`config.mk`:
```
export PLATFORM = ihp-sg13g2
export DESIGN_NAME = axi_lite_slave_regs
export DESIGN_NICKNAME = d
export VERILOG_FILES = /design/src/rtl/axi_lite_slave_regs.sv
export SDC_FILE = /design/constraint.sdc
export NUM_CORES = 1
export LEC_CHECK = 0
export BUFFER_PORTS_ARGS = -buffer_cell sg13g2_buf_1
export CAP_MARGIN = 20
export CORE_AREA = 18 18 564 295
export DETAILED_ROUTE_END_ITERATION = 8
export DIE_AREA = 0 0 582 313
export PLACE_DENSITY = 0.67
export SLEW_MARGIN = 20
export SYNTH_ARGS = -nofsm -noshare
export SYNTH_HDL_FRONTEND = slang
export SYNTH_SLANG_ARGS = --single-unit
```
`constraint.sdc`:
```
create_clock -name aclk -period 3.6 [get_ports aclk]
set_input_delay 0.54 -clock aclk [delete_from_list [all_inputs] [get_ports aclk]]
set_output_delay 0.54 -clock aclk [all_outputs]
set_load 0.005 [all_outputs]
```
`src/rtl/axi_lite_slave_regs.sv`:
```
// rtl/axi_lite_slave_regs.sv - AXI4-Lite slave register file with independent write/read FSMs.
// Optional byte-lane write strobes: define AXIL_SLV_WSTRB_EN.
module axi_lite_slave_regs #(
  parameter int ADDR_W   = 12,
  parameter int DATA_W   = 32,
  parameter int NUM_REGS = 16
) (
  input  logic                       aclk,
  input  logic                       areset_n,
  input  logic [ADDR_W-1:0]          awaddr,
  input  logic                       awvalid,
  output logic                       awready,
  input  logic [DATA_W-1:0]          wdata,
  input  logic [DATA_W/8-1:0]        wstrb,
  input  logic                       wvalid,
  output logic                       wready,
  output logic [1:0]                 bresp,
  output logic                       bvalid,
  input  logic                       bready,
  input  logic [ADDR_W-1:0]          araddr,
  input  logic                       arvalid,
  output logic                       arready,
  output logic [DATA_W-1:0]          rdata,
  output logic [1:0]                 rresp,
  output logic                       rvalid,
  input  logic                       rready,
  output logic [NUM_REGS*DATA_W-1:0] regs_o
);

  localparam int STRB_W    = DATA_W / 8;
  localparam int ADDR_LSB  = $clog2(STRB_W);
  localparam int IDX_W     = ADDR_W - ADDR_LSB;
  localparam int REG_IDX_W = (NUM_REGS > 1) ? $clog2(NUM_REGS) : 1;

  localparam logic [1:0] RESP_OKAY   = 2'b00;
  localparam logic [1:0] RESP_SLVERR = 2'b10;

  typedef enum logic {W_IDLE, W_RESP} wstate_t;
  typedef enum logic {R_IDLE, R_DATA} rstate_t;

  wstate_t r_wstate, w_wstate_nxt;
  rstate_t r_rstate, w_rstate_nxt;

  logic                r_ready_en;
  logic                r_aw_held;
  logic                r_w_held;
  logic [ADDR_W-1:0]   r_awaddr;
  logic [DATA_W-1:0]   r_wdata;
  logic [1:0]          r_bresp;
  logic [DATA_W-1:0]   r_rdata;
  logic [1:0]          r_rresp;
  logic [DATA_W-1:0]   r_regs [NUM_REGS];

  logic                w_awready;
  logic                w_wready;
  logic                w_bvalid;
  logic                w_commit;
  logic                w_arready;
  logic                w_rvalid;
  logic                w_ar_hs;
  logic [ADDR_W-1:0]   w_cm_addr;
  logic [DATA_W-1:0]   w_cm_data;
  logic [IDX_W-1:0]    w_widx;
  logic [IDX_W-1:0]    w_ridx;
  logic                w_wr_ok;
  logic                w_rd_ok;

  // Readies stay low through reset and rise on the first edge after release.
  always_ff @(posedge aclk or negedge areset_n) begin
    if (!areset_n) begin
      r_ready_en <= 1'b0;
    end else begin
      r_ready_en <= 1'b1;
    end
  end

  always_ff @(posedge aclk or negedge areset_n) begin
    if (!areset_n) begin
      r_wstate <= W_IDLE;
      r_rstate <= R_IDLE;
    end else begin
      r_wstate <= w_wstate_nxt;
      r_rstate <= w_rstate_nxt;
    end
  end

  // Commit fires on the edge where the later of AW/W completes, using live or held payloads.
  always_comb begin
    w_wstate_nxt = r_wstate;
    w_awready    = 1'b0;
    w_wready     = 1'b0;
    w_bvalid     = 1'b0;
    w_commit     = 1'b0;
    case (r_wstate)
      W_IDLE: begin
        w_awready = r_ready_en && !r_aw_held;
        w_wready  = r_ready_en && !r_w_held;
        if ((r_aw_held || (awvalid && w_awready)) && (r_w_held || (wvalid && w_wready))) begin
          w_commit     = 1'b1;
          w_wstate_nxt = W_RESP;
        end
      end
      W_RESP: begin
        w_bvalid = 1'b1;
        if (bready) begin
          w_wstate_nxt = W_IDLE;
        end
      end
      default: w_wstate_nxt = W_IDLE;
    endcase
  end

  always_comb begin
    w_rstate_nxt = r_rstate;
    w_arready    = 1'b0;
    w_rvalid     = 1'b0;
    w_ar_hs      = 1'b0;
    case (r_rstate)
      R_IDLE: begin
        w_arready = r_ready_en;
        if (arvalid && w_arready) begin
          w_ar_hs      = 1'b1;
          w_rstate_nxt = R_DATA;
        end
      end
      R_DATA: begin
        w_rvalid = 1'b1;
        if (rready) begin
          w_rstate_nxt = R_IDLE;
        end
      end
      default: w_rstate_nxt = R_IDLE;
    endcase
  end

  assign w_cm_addr = r_aw_held ? r_awaddr : awaddr;
  assign w_cm_data = r_w_held  ? r_wdata  : wdata;
  assign w_widx    = w_cm_addr[ADDR_W-1:ADDR_LSB];
  assign w_ridx    = araddr[ADDR_W-1:ADDR_LSB];
  assign w_wr_ok   = (w_widx < IDX_W'(NUM_REGS));
  assign w_rd_ok   = (w_ridx < IDX_W'(NUM_REGS));

`ifdef AXIL_SLV_WSTRB_EN
  logic [STRB_W-1:0] r_wstrb;
  logic [STRB_W-1:0] w_cm_strb;
  logic              w_unused_bits;

  assign w_cm_strb     = r_w_held ? r_wstrb : wstrb;
  assign w_unused_bits = &{1'b0, w_cm_addr[ADDR_LSB-1:0], araddr[ADDR_LSB-1:0]};

  always_ff @(posedge aclk or negedge areset_n) begin
    if (!areset_n) begin
      r_wstrb <= '0;
    end else if (!w_commit && wvalid && w_wready) begin
      r_wstrb <= wstrb;
    end
  end
`else
  logic w_unused_bits;

  // The upstream master drives wstrb as zero, so lanes are not honoured in this build.
  assign w_unused_bits = &{1'b0, wstrb, w_cm_addr[ADDR_LSB-1:0], araddr[ADDR_LSB-1:0]};
`endif

  always_ff @(posedge aclk or negedge areset_n) begin
    if (!areset_n) begin
      r_aw_held <= 1'b0;
      r_w_held  <= 1'b0;
      r_awaddr  <= '0;
      r_wdata   <= '0;
      r_bresp   <= RESP_OKAY;
      for (int k = 0; k < NUM_REGS; k++) begin
        r_regs[k] <= '0;
      end
    end else if (w_commit) begin
      r_aw_held <= 1'b0;
      r_w_held  <= 1'b0;
      r_bresp   <= w_wr_ok ? RESP_OKAY : RESP_SLVERR;
      if (w_wr_ok) begin
`ifdef AXIL_SLV_WSTRB_EN
        for (int b = 0; b < STRB_W; b++) begin
          if (w_cm_strb[b]) begin
            r_regs[w_widx[REG_IDX_W-1:0]][b*8 +: 8] <= w_cm_data[b*8 +: 8];
          end
        end
`else
        r_regs[w_widx[REG_IDX_W-1:0]] <= w_cm_data;
`endif
      end
    end else begin
      if (awvalid && w_awready) begin
        r_aw_held <= 1'b1;
        r_awaddr  <= awaddr;
      end
      if (wvalid && w_wready) begin
        r_w_held <= 1'b1;
        r_wdata  <= wdata;
      end
    end
  end

  // Read samples the pre-commit register value when it shares an edge with a write.
  always_ff @(posedge aclk or negedge areset_n) begin
    if (!areset_n) begin
      r_rdata <= '0;
      r_rresp <= RESP_OKAY;
    end else if (w_ar_hs) begin
      r_rdata <= w_rd_ok ? r_regs[w_ridx[REG_IDX_W-1:0]] : '0;
      r_rresp <= w_rd_ok ? RESP_OKAY : RESP_SLVERR;
    end
  end

  generate
    for (genvar k = 0; k < NUM_REGS; k++) begin : g_flat
      assign regs_o[k*DATA_W +: DATA_W] = r_regs[k];
    end
  endgenerate

  assign awready = w_awready;
  assign wready  = w_wready;
  assign bvalid  = w_bvalid;
  assign bresp   = r_bresp;
  assign arready = w_arready;
  assign rvalid  = w_rvalid;
  assign rdata   = r_rdata;
  assign rresp   = r_rresp;

endmodule

```
==> results of run 1 <==
worst paths after layout:
| check | slack, ns | cells after the start | start | to |
|---|---|---|---|---|
| hold / removal | 0.29 | 2 | rdata[0] | rdata[0] |
| max in group asynchronous | 1.97 | 5 | areset_n | regs_o[359] |
| hold reg to reg | 0.29 | 2 | rdata[0] | rdata[0] |
| setup / recovery | 1.07 | 8 | awaddr[11] | regs_o[184] |
| min in group asynchronous | 0.83 | 2 | areset_n | regs_o[59] |
| setup reg to reg | 1.16 | 7 | r_ready_en | regs_o[184] |
cell type report:
type	count	area [sq um]
tie	3	21.8
clock inverter	1	5.44
sequential	593	29100
inverter	9	50.8
clock buffer	98	4450
fill	8686	90800
multi-input combinational	1054	19000
timing repair buffer	962	7260
layer usage:
metal   vias up  track usage  share of wire
Metal1     9039            -              -
Metal2     9711        0.239           0.51
Metal3      431        0.176           0.47
Metal4        5      0.00152          0.020
Metal5        -            0        0.00033
Yosys cell counts (2+ instances only):
cell / instances / share of area
buf_4: 30 / 0.0084
buf_8: 45 / 0.020
mux4_1: 101 / 0.074
nand3b_1: 3 / 0.00073
nand2b_1: 2 / 0.00035
buf_1: 67 / 0.0094
a22oi_1: 8 / 0.0017
nand3_1: 17 / 0.0030
nor4_1: 30 / 0.0063
mux2_1: 485 / 0.17
or3_1: 2 / 0.00049
nand2_1: 36 / 0.0050
and2_1: 2 / 0.00035
o21ai_1: 59 / 0.010
mux2_2: 190 / 0.073
nor2b_1: 5 / 0.00087
nor2_1: 87 / 0.012
inv_1: 8 / 0.00084
nor3_2: 17 / 0.0054
a21oi_1: 4 / 0.00070
dlygate4sd2_1: 5 / 0.0014
buf_2: 35 / 0.0061
buf_16: 31 / 0.027
dfrbpq_1: 593 / 0.56
tightest hold or removal path, stage by stage (launching register included):
cell and delay [ns]:
dfrbpq_1 0.18, nand2_1 0.04, o21ai_1 0.04
logic make-up after synthesis:
| family | after synthesis | synth area share |
|---|---|---|
| buffers and inverters | 222 | 0.0738 |
| and+or+nand+nor | 205 | 0.0357 |
| AOI/OAI and AO/OA | 73 | 0.0132 |
| muxes | 776 | 0.317 |
| DFF | 593 | 0.560 |
| other | 2 | 0.000280 |
sequential cells by signal, indices dropped and copies added, names as in the netlist, 10 cells and up:
name and count:
rdata 32, regs_o 512, r_wdata 32, r_awaddr 10
power breakdown:
group | internal (mW) | switching [mW]
Combinational | 1.15 | 1.31
Clock | 3.95 | 2.11
Sequential | 10.1 | 0.434
Total | 15.2 | 3.86
per-stage QoR:
| stage | total power, mW | hold WS, ns | setup WS [ns] | util | cells |
|---|---|---|---|---|---|
| after detailed placement | 13.0 | 0.278 | 0.688 | 0.368 | 2621 |
| final | 19.0 | 0.289 | 1.07 | 0.397 | 2720 |
| after global placement | 12.9 | 0.276 | 0.729 | 0.368 | 2621 |
| after floorplan | 12.1 | 0.270 | 1.87 | - | 1872 |
| after global routing | 19.5 | 0.291 | 0.981 | 0.397 | 2720 |
| after CTS | 19.0 | 0.268 | 1.13 | 0.397 | 2720 |
==> flow_metrics.py, run 1 <==
metrics = {
    "global_route": {
        "antenna_found_initial": 0,
        "grt_pass1_vias": 20500,
        "grt-ovfl-total": 0,
        "grt_pass1_wl_mm": 206,
        "gr-usage-all-layers": 0.103,
        "grt_max_degree": 17,
    },
    "floorplan": {
        "num_io_pins": 620,
        "coreArea_sq_mm": 0.151,
        "die_w_um": 582,
        "design.die.area_sq_mm": 0.182,
        "rows": 73,
        "start_util": 0.344,
        "die_h_um": 313,
        "tap_cells": 0,
    },
    "finish": {
        "stdcell_area_sq_mm": 0.0598,
        "area_growth_syn_to_layout_pct": 15.3,
        "final_common_cell": "buf_1",
        "drive_above_1_share": 0.132,
        "nNetsFinal": 2782,
        "mostFrequentLayoutCells": "buf_1 (912), dfrbpq_1 (593), mux2_1 (485), mux2_2 (190), mux4_1 (101)",
        "n_antenna_cell": 0,
    },
    "sta": {
        "finalCritPeriodShare": 0.703,
        "fanout_violations": 1,
        "tns_ns": 0,
        "finalHoldViolCount": 0,
        "setup_violations": 0,
        "min_period_ns": 2.53,
        "worstMarginPinSlew_ns": 0.884,
        "fmax_ghz": 0.395,
        "finalClockSkew_ns": 0.0132,
        "slew_viol_final": 0,
        "relSlewSlack": 0.648,
        "rsz0062_at_grt": "false",
    },
    "place": {
        "port_buffers": 609,
        "post_dp_cell_area_sq_mm": 0.0554,
        "gp_congestion": 0.504,
        "hpwl_mm": 116,
    },
    "detailed_routing": {
        "drt-initial-drc-count": 1209,
        "via_count": 19200,
        "wl_metal4_mm": 2.96,
        "finalWirelength_mm": 148,
        "vias_per_cell": 7.05,
        "wl_metal2_mm": 75.9,
        "wl_metal3_mm": 69.4,
        "drcViolationCount": 0,
        "ant_nets": 0,
        "first_pass_iters": 7,
        "routedWlPerCell_um": 54.5,
    },
    "critical_path": {
        "crit_chain": "buf_1 -> or4_1 -> nor4_2 -> o21ai_1 -> buf_1 -> nor3_2 -> buf_1 -> mux2_2",
        "crit_arrival_ns": 2.75,
        "critical_path.slowest_cell": "nor3_2",
        "worst-path-buf-inv": 3,
        "cpMostUsedCell": "buf_1",
        "cp_top_family": "simple AND/OR/NAND/NOR gates",
        "critPathLaunchType": "input port",
        "crit_type": "in -> reg",
        "crit_fanout": 7,
        "max_stage_delay_ns": 0.62,
        "worst_setup_path_end_kind": "flip-flop",
        "required_ns": 3.82,
    },
    "clocking": {
        "postCtsSetupRepairBufs": 0,
        "ctsResizeCount": 0,
        "clkSinkCount": 593,
        "clkTransAtPathRegs_ns": 0.02,
        "cts_htree_levels": 4,
        "cts_root_buf": "buf_16",
        "clock_path_buffers": 3,
        "clkLatencyLatePin_ns": 0.35,
        "cts_inserted_buffers": 92,
        "cts_tree": "done",
        "hold_buffers": 0,
    },
    "power_and_ir_drop": {
        "leakagePower_nw": 6120,
        "power_density_mw_per_mm2": 318,
        "ir_drop_v": 0.00602,
    },
    "synth": {
        "syn-cell-area_sq_mm": 0.0519,
        "synth_ff_type": "dfrbpq_1",
        "ys_ff_latch": 593,
        "yosys_warnings": 1,
        "synth_cells": 1871,
        "synth.distinct_cells": 33,
        "avgSynthCellArea_sq_um": 27.7,
        "yosysSeqAreaShare": 0.560,
    },
    "flow_run": {
        "cap_violations": 0,
    },
    "outcome": {
        "status": "finished, violations left",
        "failed_checks": "fanout limit",
    },
    "min_path": {
        "hold_class": "reg -> reg",
    },
}
No activity file was read; power rests on OpenSTA's default activity.
==> run 2: changes to the inputs <==
- PLACE_DENSITY: 0.67 -> 0.69
- clock period: 3.6 -> 2.3 ns (I/O delays scaled with it)
==> run 2 against run 1 <==
The flow still finishes with violations (fanout limit). Register-to-register slack worse by 0.78 ns. Clock skew up 0.0010 ns. Cell count is 0.85% higher. First-iteration DRC count is 16% lower. Routed wire length decreased by 4.6%. Global-route usage is 0.46 points lower. Combinational power is 55% higher. Setup slack worse by 0.69 ns. Largest cell class unchanged.
==> flow_metrics.py, run 2 (synthesized netlist as in run 1, its figures left out) <==
metrics = {
    "power_and_ir_drop": {
        "p_comb_frac": 0.129,
        "p_int_mw": 23.8,
        "power_density_mw_per_mm2": 490,
        "switching_share": 0.201,
        "p_clk_frac": 0.318,
        "finalPower_mw": 29.7,
        "switchingPower_mw": 5.96,
        "ir_drop_v": 0.00893,
        "seq_power_share": 0.552,
        "leakagePower_nw": 6090,
    },
    "sta": {
        "finalCritPeriodShare": 0.834,
        "min_period_ns": 1.92,
        "setup_violations": 0,
        "relSlewSlack": 0.760,
        "rsz0062_at_grt": "false",
        "worstMarginPinSlew_ns": 0.602,
        "fanout_violations": 1,
        "fmax_ghz": 0.521,
        "slew_viol_final": 0,
        "finalClockSkew_ns": 0.0143,
        "tns_ns": 0,
        "finalHoldViolCount": 0,
    },
    "critical_path": {
        "worst_setup_path_end_kind": "flip-flop",
        "critPathLaunchType": "flip-flop",
        "crit_type": "reg -> reg",
        "cpMostUsedCell": "buf_4",
        "rrSetupSlack_ns": 0.38,
        "critical_path.slowest_cell": "buf_2",
        "required_ns": 2.52,
        "rr_worst_depth": 9,
        "max_stage_delay_ns": 0.23,
        "worst_r2r_endpoint": "regs_o[481]",
        "crit_arrival_ns": 2.14,
        "r2r_start": "r_awaddr[11]",
        "crit_chain": "nor4_1 -> and3_1 -> o21ai_1 -> buf_4 -> buf_1 -> nor3_2 -> buf_4 -> buf_2 -> mux2_1",
        "crit_fanout": 8,
    },
    "clocking": {
        "clock_path_buffers": 3,
        "clkTransAtPathRegs_ns": 0.03,
        "cts_root_buf": "buf_16",
        "clkSinkCount": 593,
        "ctsResizeCount": 0,
        "cts_htree_levels": 4,
        "hold_buffers": 0,
        "cts_tree": "done",
        "postCtsSetupRepairBufs": 0,
        "clkLatencyLatePin_ns": 0.34,
        "cts_inserted_buffers": 92,
    },
    "min_path": {
        "min_path_cells": 2,
        "hold_class": "in -> reg",
        "hold_end": "r_rstate",
        "hp-start": "rready",
    },
    "detailed_routing": {
        "vias_per_cell": 6.78,
        "finalWirelength_mm": 142,
        "routedWlPerCell_um": 51.6,
        "wl_metal4_mm": 1.87,
        "drt-initial-drc-count": 1016,
        "wl_metal3_mm": 71.1,
        "wl_metal2_mm": 68.6,
        "drcViolationCount": 0,
        "ant_nets": 0,
        "first_pass_iters": 5,
        "via_count": 18600,
    },
    "global_route": {
        "grt_max_degree": 17,
        "gr-usage-all-layers": 0.0981,
        "antenna_found_initial": 0,
        "grt-ovfl-total": 0,
        "grt_pass1_vias": 20300,
        "grt_pass1_wl_mm": 196,
    },
    "floorplan": {
        "die_w_um": 582,
        "tap_cells": 0,
        "num_io_pins": 620,
        "die_h_um": 313,
        "start_util": 0.344,
        "rows": 73,
        "design.die.area_sq_mm": 0.182,
        "coreArea_sq_mm": 0.151,
    },
    "finish": {
        "stdcell_count": 2743,
        "n_antenna_cell": 0,
        "largest_register_ffs": 512,
        "fillers": 8670,
        "area_growth_syn_to_layout_pct": 16.8,
        "drive_above_1_share": 0.163,
        "final_common_cell": "buf_1",
        "mostFrequentLayoutCells": "buf_1 (846), dfrbpq_1 (593), mux2_1 (485), mux2_2 (190), mux4_1 (101)",
        "nNetsFinal": 2805,
    },
    "place": {
        "dp.cells": 2644,
        "port_buffers": 609,
        "gp_congestion": 0.499,
        "hpwl_mm": 113,
    },
    "outcome": {
        "status": "finished, violations left",
        "failed_checks": "fanout limit",
    },
    "flow_run": {
        "cap_violations": 0,
    },
}
## run 2: cell types whose count changed in the layout (fill, tap and decap cells not counted)
| cell | delta |
|---|---|
| buf_1 | -66 |
| buf_8 | +22 |
| buf_4 | +27 |
| buf_2 | +40 |
## run 2: how the worst max path moves through the flow
| stage | end | from | slack, ns | depth (start not counted) |
|---|---|---|---|---|
| global route | rdata[20] | araddr[4] | 0.29 | 8 |
| global placement | rdata[20] | araddr[4] | 0.004 | 8 |
| floorplan | regs_o[35] | awaddr[11] | 0.77 | 9 |
| detailed placement | rdata[0] | araddr[4] | 0.02 | 8 |
| finish | regs_o[481] | r_awaddr[11] | 0.38 | 9 |
| CTS | regs_o[378] | r_awaddr[11] | 0.40 | 9 |
## run 2: critical path, delay by kind of cell (launching register included)
| family | cells | cell delay, ns |
|---|---|---|
| buf+inv | 4 | 0.68 |
| simple gates | 3 | 0.57 |
| mux | 1 | 0.21 |
| flops | 1 | 0.19 |
| compound gates | 1 | 0.14 |
## run 2: stage by stage
stage          cell area [sq um]   util  setup slack, ns  hold slack (ns)
3_5_place_dp               56200  0.373           0.0168            0.280
6_report                   60600  0.402            0.382            0.134
5_1_grt                    60600  0.402            0.286           0.0536
4_1_cts                    60600  0.402            0.396           0.0511
2_1_floorplan              51900      -            0.769            0.270
3_3_place_gp               56200  0.373          0.00434            0.272
## run 2: power groups by stage
stage / sequential [mW] / clock, mW / combinational, mW
floorplan: 16.3 / 0 / 2.64
global placement: 16.5 / 0 / 3.83
detailed placement: 16.5 / 0 / 3.84
CTS: 16.4 / 9.46 / 3.87
global route: 16.5 / 9.84 / 4.18
finish: 16.4 / 9.46 / 3.84
## run 2: final cells by class
| class | instances | area (sq um) | share of cell area |
|---|---|---|---|
| clock buffer | 98 | 4450 | 0.0733 |
| multi-input combinational | 1054 | 19000 | 0.313 |
| clock inverter | 1 | 5.44 | 0.0000898 |
| sequential | 593 | 29100 | 0.479 |
| timing repair buffer | 985 | 8060 | 0.133 |
| tie | 3 | 21.8 | 0.000359 |
| inverter | 9 | 50.8 | 0.000838 |
## run 2: metal layers
metal / vias to the layer above / track usage / share of wire
Metal5: - / 0 / 0.000085
Metal4: 2 / 0.000409 / 0.013
Metal3: 252 / 0.181 / 0.50
Metal2: 9245 / 0.213 / 0.48
Metal1: 9092 / - / -
==> run 3: changes to the inputs <==
- PLACE_DENSITY: 0.69 -> 0.67
- clock period: 2.3 -> 1.86 ns (I/O delays scaled with it)
==> run 3 against run 2 <==
Critical path type is now in -> reg. Utilization grew 1.3 points. Combinational power grew 29%. Via count grew 4.1%. The run still ends with fanout limit unresolved. Critical path depth grew 3. Cell count grew 2.7%. Largest power group unchanged. Non-clock buffer count grew 73. Sequential share of layout area shrank 1.5 points. Die area is the same.
==> flow_metrics.py, run 3 (synthesized netlist as in run 1, its figures left out) <==
metrics = {
    "outcome": {
        "status": "finished, violations left",
        "failed_checks": "fanout limit",
    },
    "sta": {
        "slew_viol_final": 0,
        "min_period_ns": 1.76,
        "finalHoldViolCount": 0,
        "relSlewSlack": 0.708,
        "worstMarginPinSlew_ns": 0.731,
        "finalClockSkew_ns": 0.0380,
        "fmax_ghz": 0.567,
        "fanout_violations": 1,
        "setup_violations": 0,
        "finalCritPeriodShare": 0.947,
        "worst_slack_ns": 0.0977,
    },
    "global_route": {
        "gr-usage-all-layers": 0.101,
        "antenna_found_initial": 1,
        "grt_max_degree": 17,
        "grt_pass1_vias": 20600,
        "grt_pass1_wl_mm": 203,
        "grt-ovfl-total": 0,
    },
    "floorplan": {
        "die_w_um": 582,
        "coreArea_sq_mm": 0.151,
        "design.die.area_sq_mm": 0.182,
        "die_h_um": 313,
        "rows": 73,
        "start_util": 0.344,
        "tap_cells": 0,
        "num_io_pins": 620,
    },
    "power_and_ir_drop": {
        "ir_drop_v": 0.0142,
        "finalPower_mw": 37.0,
        "power_density_mw_per_mm2": 591,
        "leakagePower_nw": 6020,
    },
    "finish": {
        "drive_above_1_share": 0.199,
        "fillers": 8523,
        "nNetsFinal": 2878,
        "stdcell_area_sq_mm": 0.0626,
        "final_common_cell": "buf_1",
        "mostFrequentLayoutCells": "buf_1 (794), dfrbpq_1 (592), mux2_1 (485), mux2_2 (190), buf_2 (115)",
        "area_growth_syn_to_layout_pct": 20.7,
        "largest_register_ffs": 512,
        "n_antenna_cell": 0,
    },
    "critical_path": {
        "worst-path-buf-inv": 7,
        "required_ns": 2.10,
        "startpoint": "awvalid",
        "crit_type": "in -> reg",
        "worst_r2r_endpoint": "regs_o[215]",
        "critical_path.slowest_cell": "dlygate4sd3_1",
        "crit_fanout": 7,
        "cp_top_family": "buffers and inverters",
        "critPathLaunchType": "input port",
        "rrSetupSlack_ns": 0.14,
        "crit_chain": "dlygate4sd3_1 -> buf_1 -> a21oi_1 -> nor3_2 -> o21ai_1 -> buf_4 -> buf_2 -> nor3_2 -> buf_1 -> buf_8 -> buf_2 -> mux2_1",
        "r2r_start": "r_aw_held",
        "crit_cells": 12,
        "max_stage_delay_ns": 0.34,
        "worst_setup_path_end_kind": "flip-flop",
        "rr_worst_depth": 9,
        "crit_arrival_ns": 2.00,
        "crit_end": "regs_o[215]",
    },
    "clocking": {
        "clkTransAtPathRegs_ns": 0.03,
        "cts_root_buf": "buf_16",
        "clkSinkCount": 593,
        "clkLatencyLatePin_ns": 0.36,
        "cts_tree": "done",
        "cts_htree_levels": 4,
        "clock_path_buffers": 3,
        "cts_inserted_buffers": 92,
    },
    "detailed_routing": {
        "highest_layer": "Metal5",
        "wl_metal2_mm": 75.4,
        "ant_nets": 0,
        "vias_per_cell": 6.87,
        "first_pass_iters": 5,
        "finalWirelength_mm": 146,
        "routedWlPerCell_um": 51.9,
        "drcViolationCount": 0,
        "wl_metal3_mm": 68.2,
        "wl_metal4_mm": 2.47,
        "via_count": 19300,
        "drt-initial-drc-count": 1014,
    },
    "place": {
        "port_buffers": 609,
        "hpwl_mm": 116,
        "post-place-ws_ns": -0.135,
        "post_dp_cell_area_sq_mm": 0.0578,
        "gp_congestion": 0.517,
    },
    "flow_run": {
        "cap_violations": 0,
    },
    "min_path": {
        "hold_class": "in -> reg",
    },
}
==> run 3: cell type report <==
cell class / count / area [sq um] / share of cell area
Sequential cell: 593 / 29100 / 0.464
Multi-Input combinational cell: 1054 / 19000 / 0.303
Timing Repair Buffer: 1058 / 10000 / 0.160
Clock buffer: 98 / 4450 / 0.0710
Inverter: 9 / 50.8 / 0.000812
Tie cell: 3 / 21.8 / 0.000348
Clock inverter: 1 / 5.44 / 0.0000869
==> run 3: worst min path at each step <==
stage | start | to | slack (ns) | depth (start not counted)
final | awaddr[8] | r_awaddr[8] | 0.14 | 2
after global placement | rdata[28] | rdata[28] | 0.27 | 2
after floorplan | rdata[0] | rdata[0] | 0.27 | 2
after detailed placement | rdata[29] | rdata[29] | 0.28 | 2
after global routing | awaddr[8] | r_awaddr[8] | 0.001 | 2
after CTS | awaddr[8] | r_awaddr[8] | 0.0002 | 2
==> run 3: layer usage <==
layer / global-route usage / vias to the layer above
Metal1: - / 9235
Metal2: 0.235 / 9687
Metal3: 0.173 / 416
Metal4: 0.000796 / 10
Metal5: 0 / -
==> run 3: power breakdown <==
group          internal, mW  switching, mW
registers              19.5          0.867
logic                  2.40           2.54
clock network          7.65           4.09
==> run 3: what timing repair did <==
item / in CTS / in global routing
resized for setup: 0 / 2
setup buffers: 0 / 13
hold buffers: 1 / 11
endpoints found under the hold margin: 1 / 11
setup endpoints to repair: 0 / 337
==> run 3: metrics by stage <==
step           hold slack, ns  TNS, ns  cells   util
3_3_place_gp            0.275   -0.875   2689  0.384
2_1_floorplan           0.270        0   1872      -
3_5_place_dp            0.278    -7.34   2692  0.384
4_1_cts              0.000206        0   2792  0.414
6_report                0.137        0   2816  0.416
5_1_grt              0.000990  -0.0469   2816  0.416
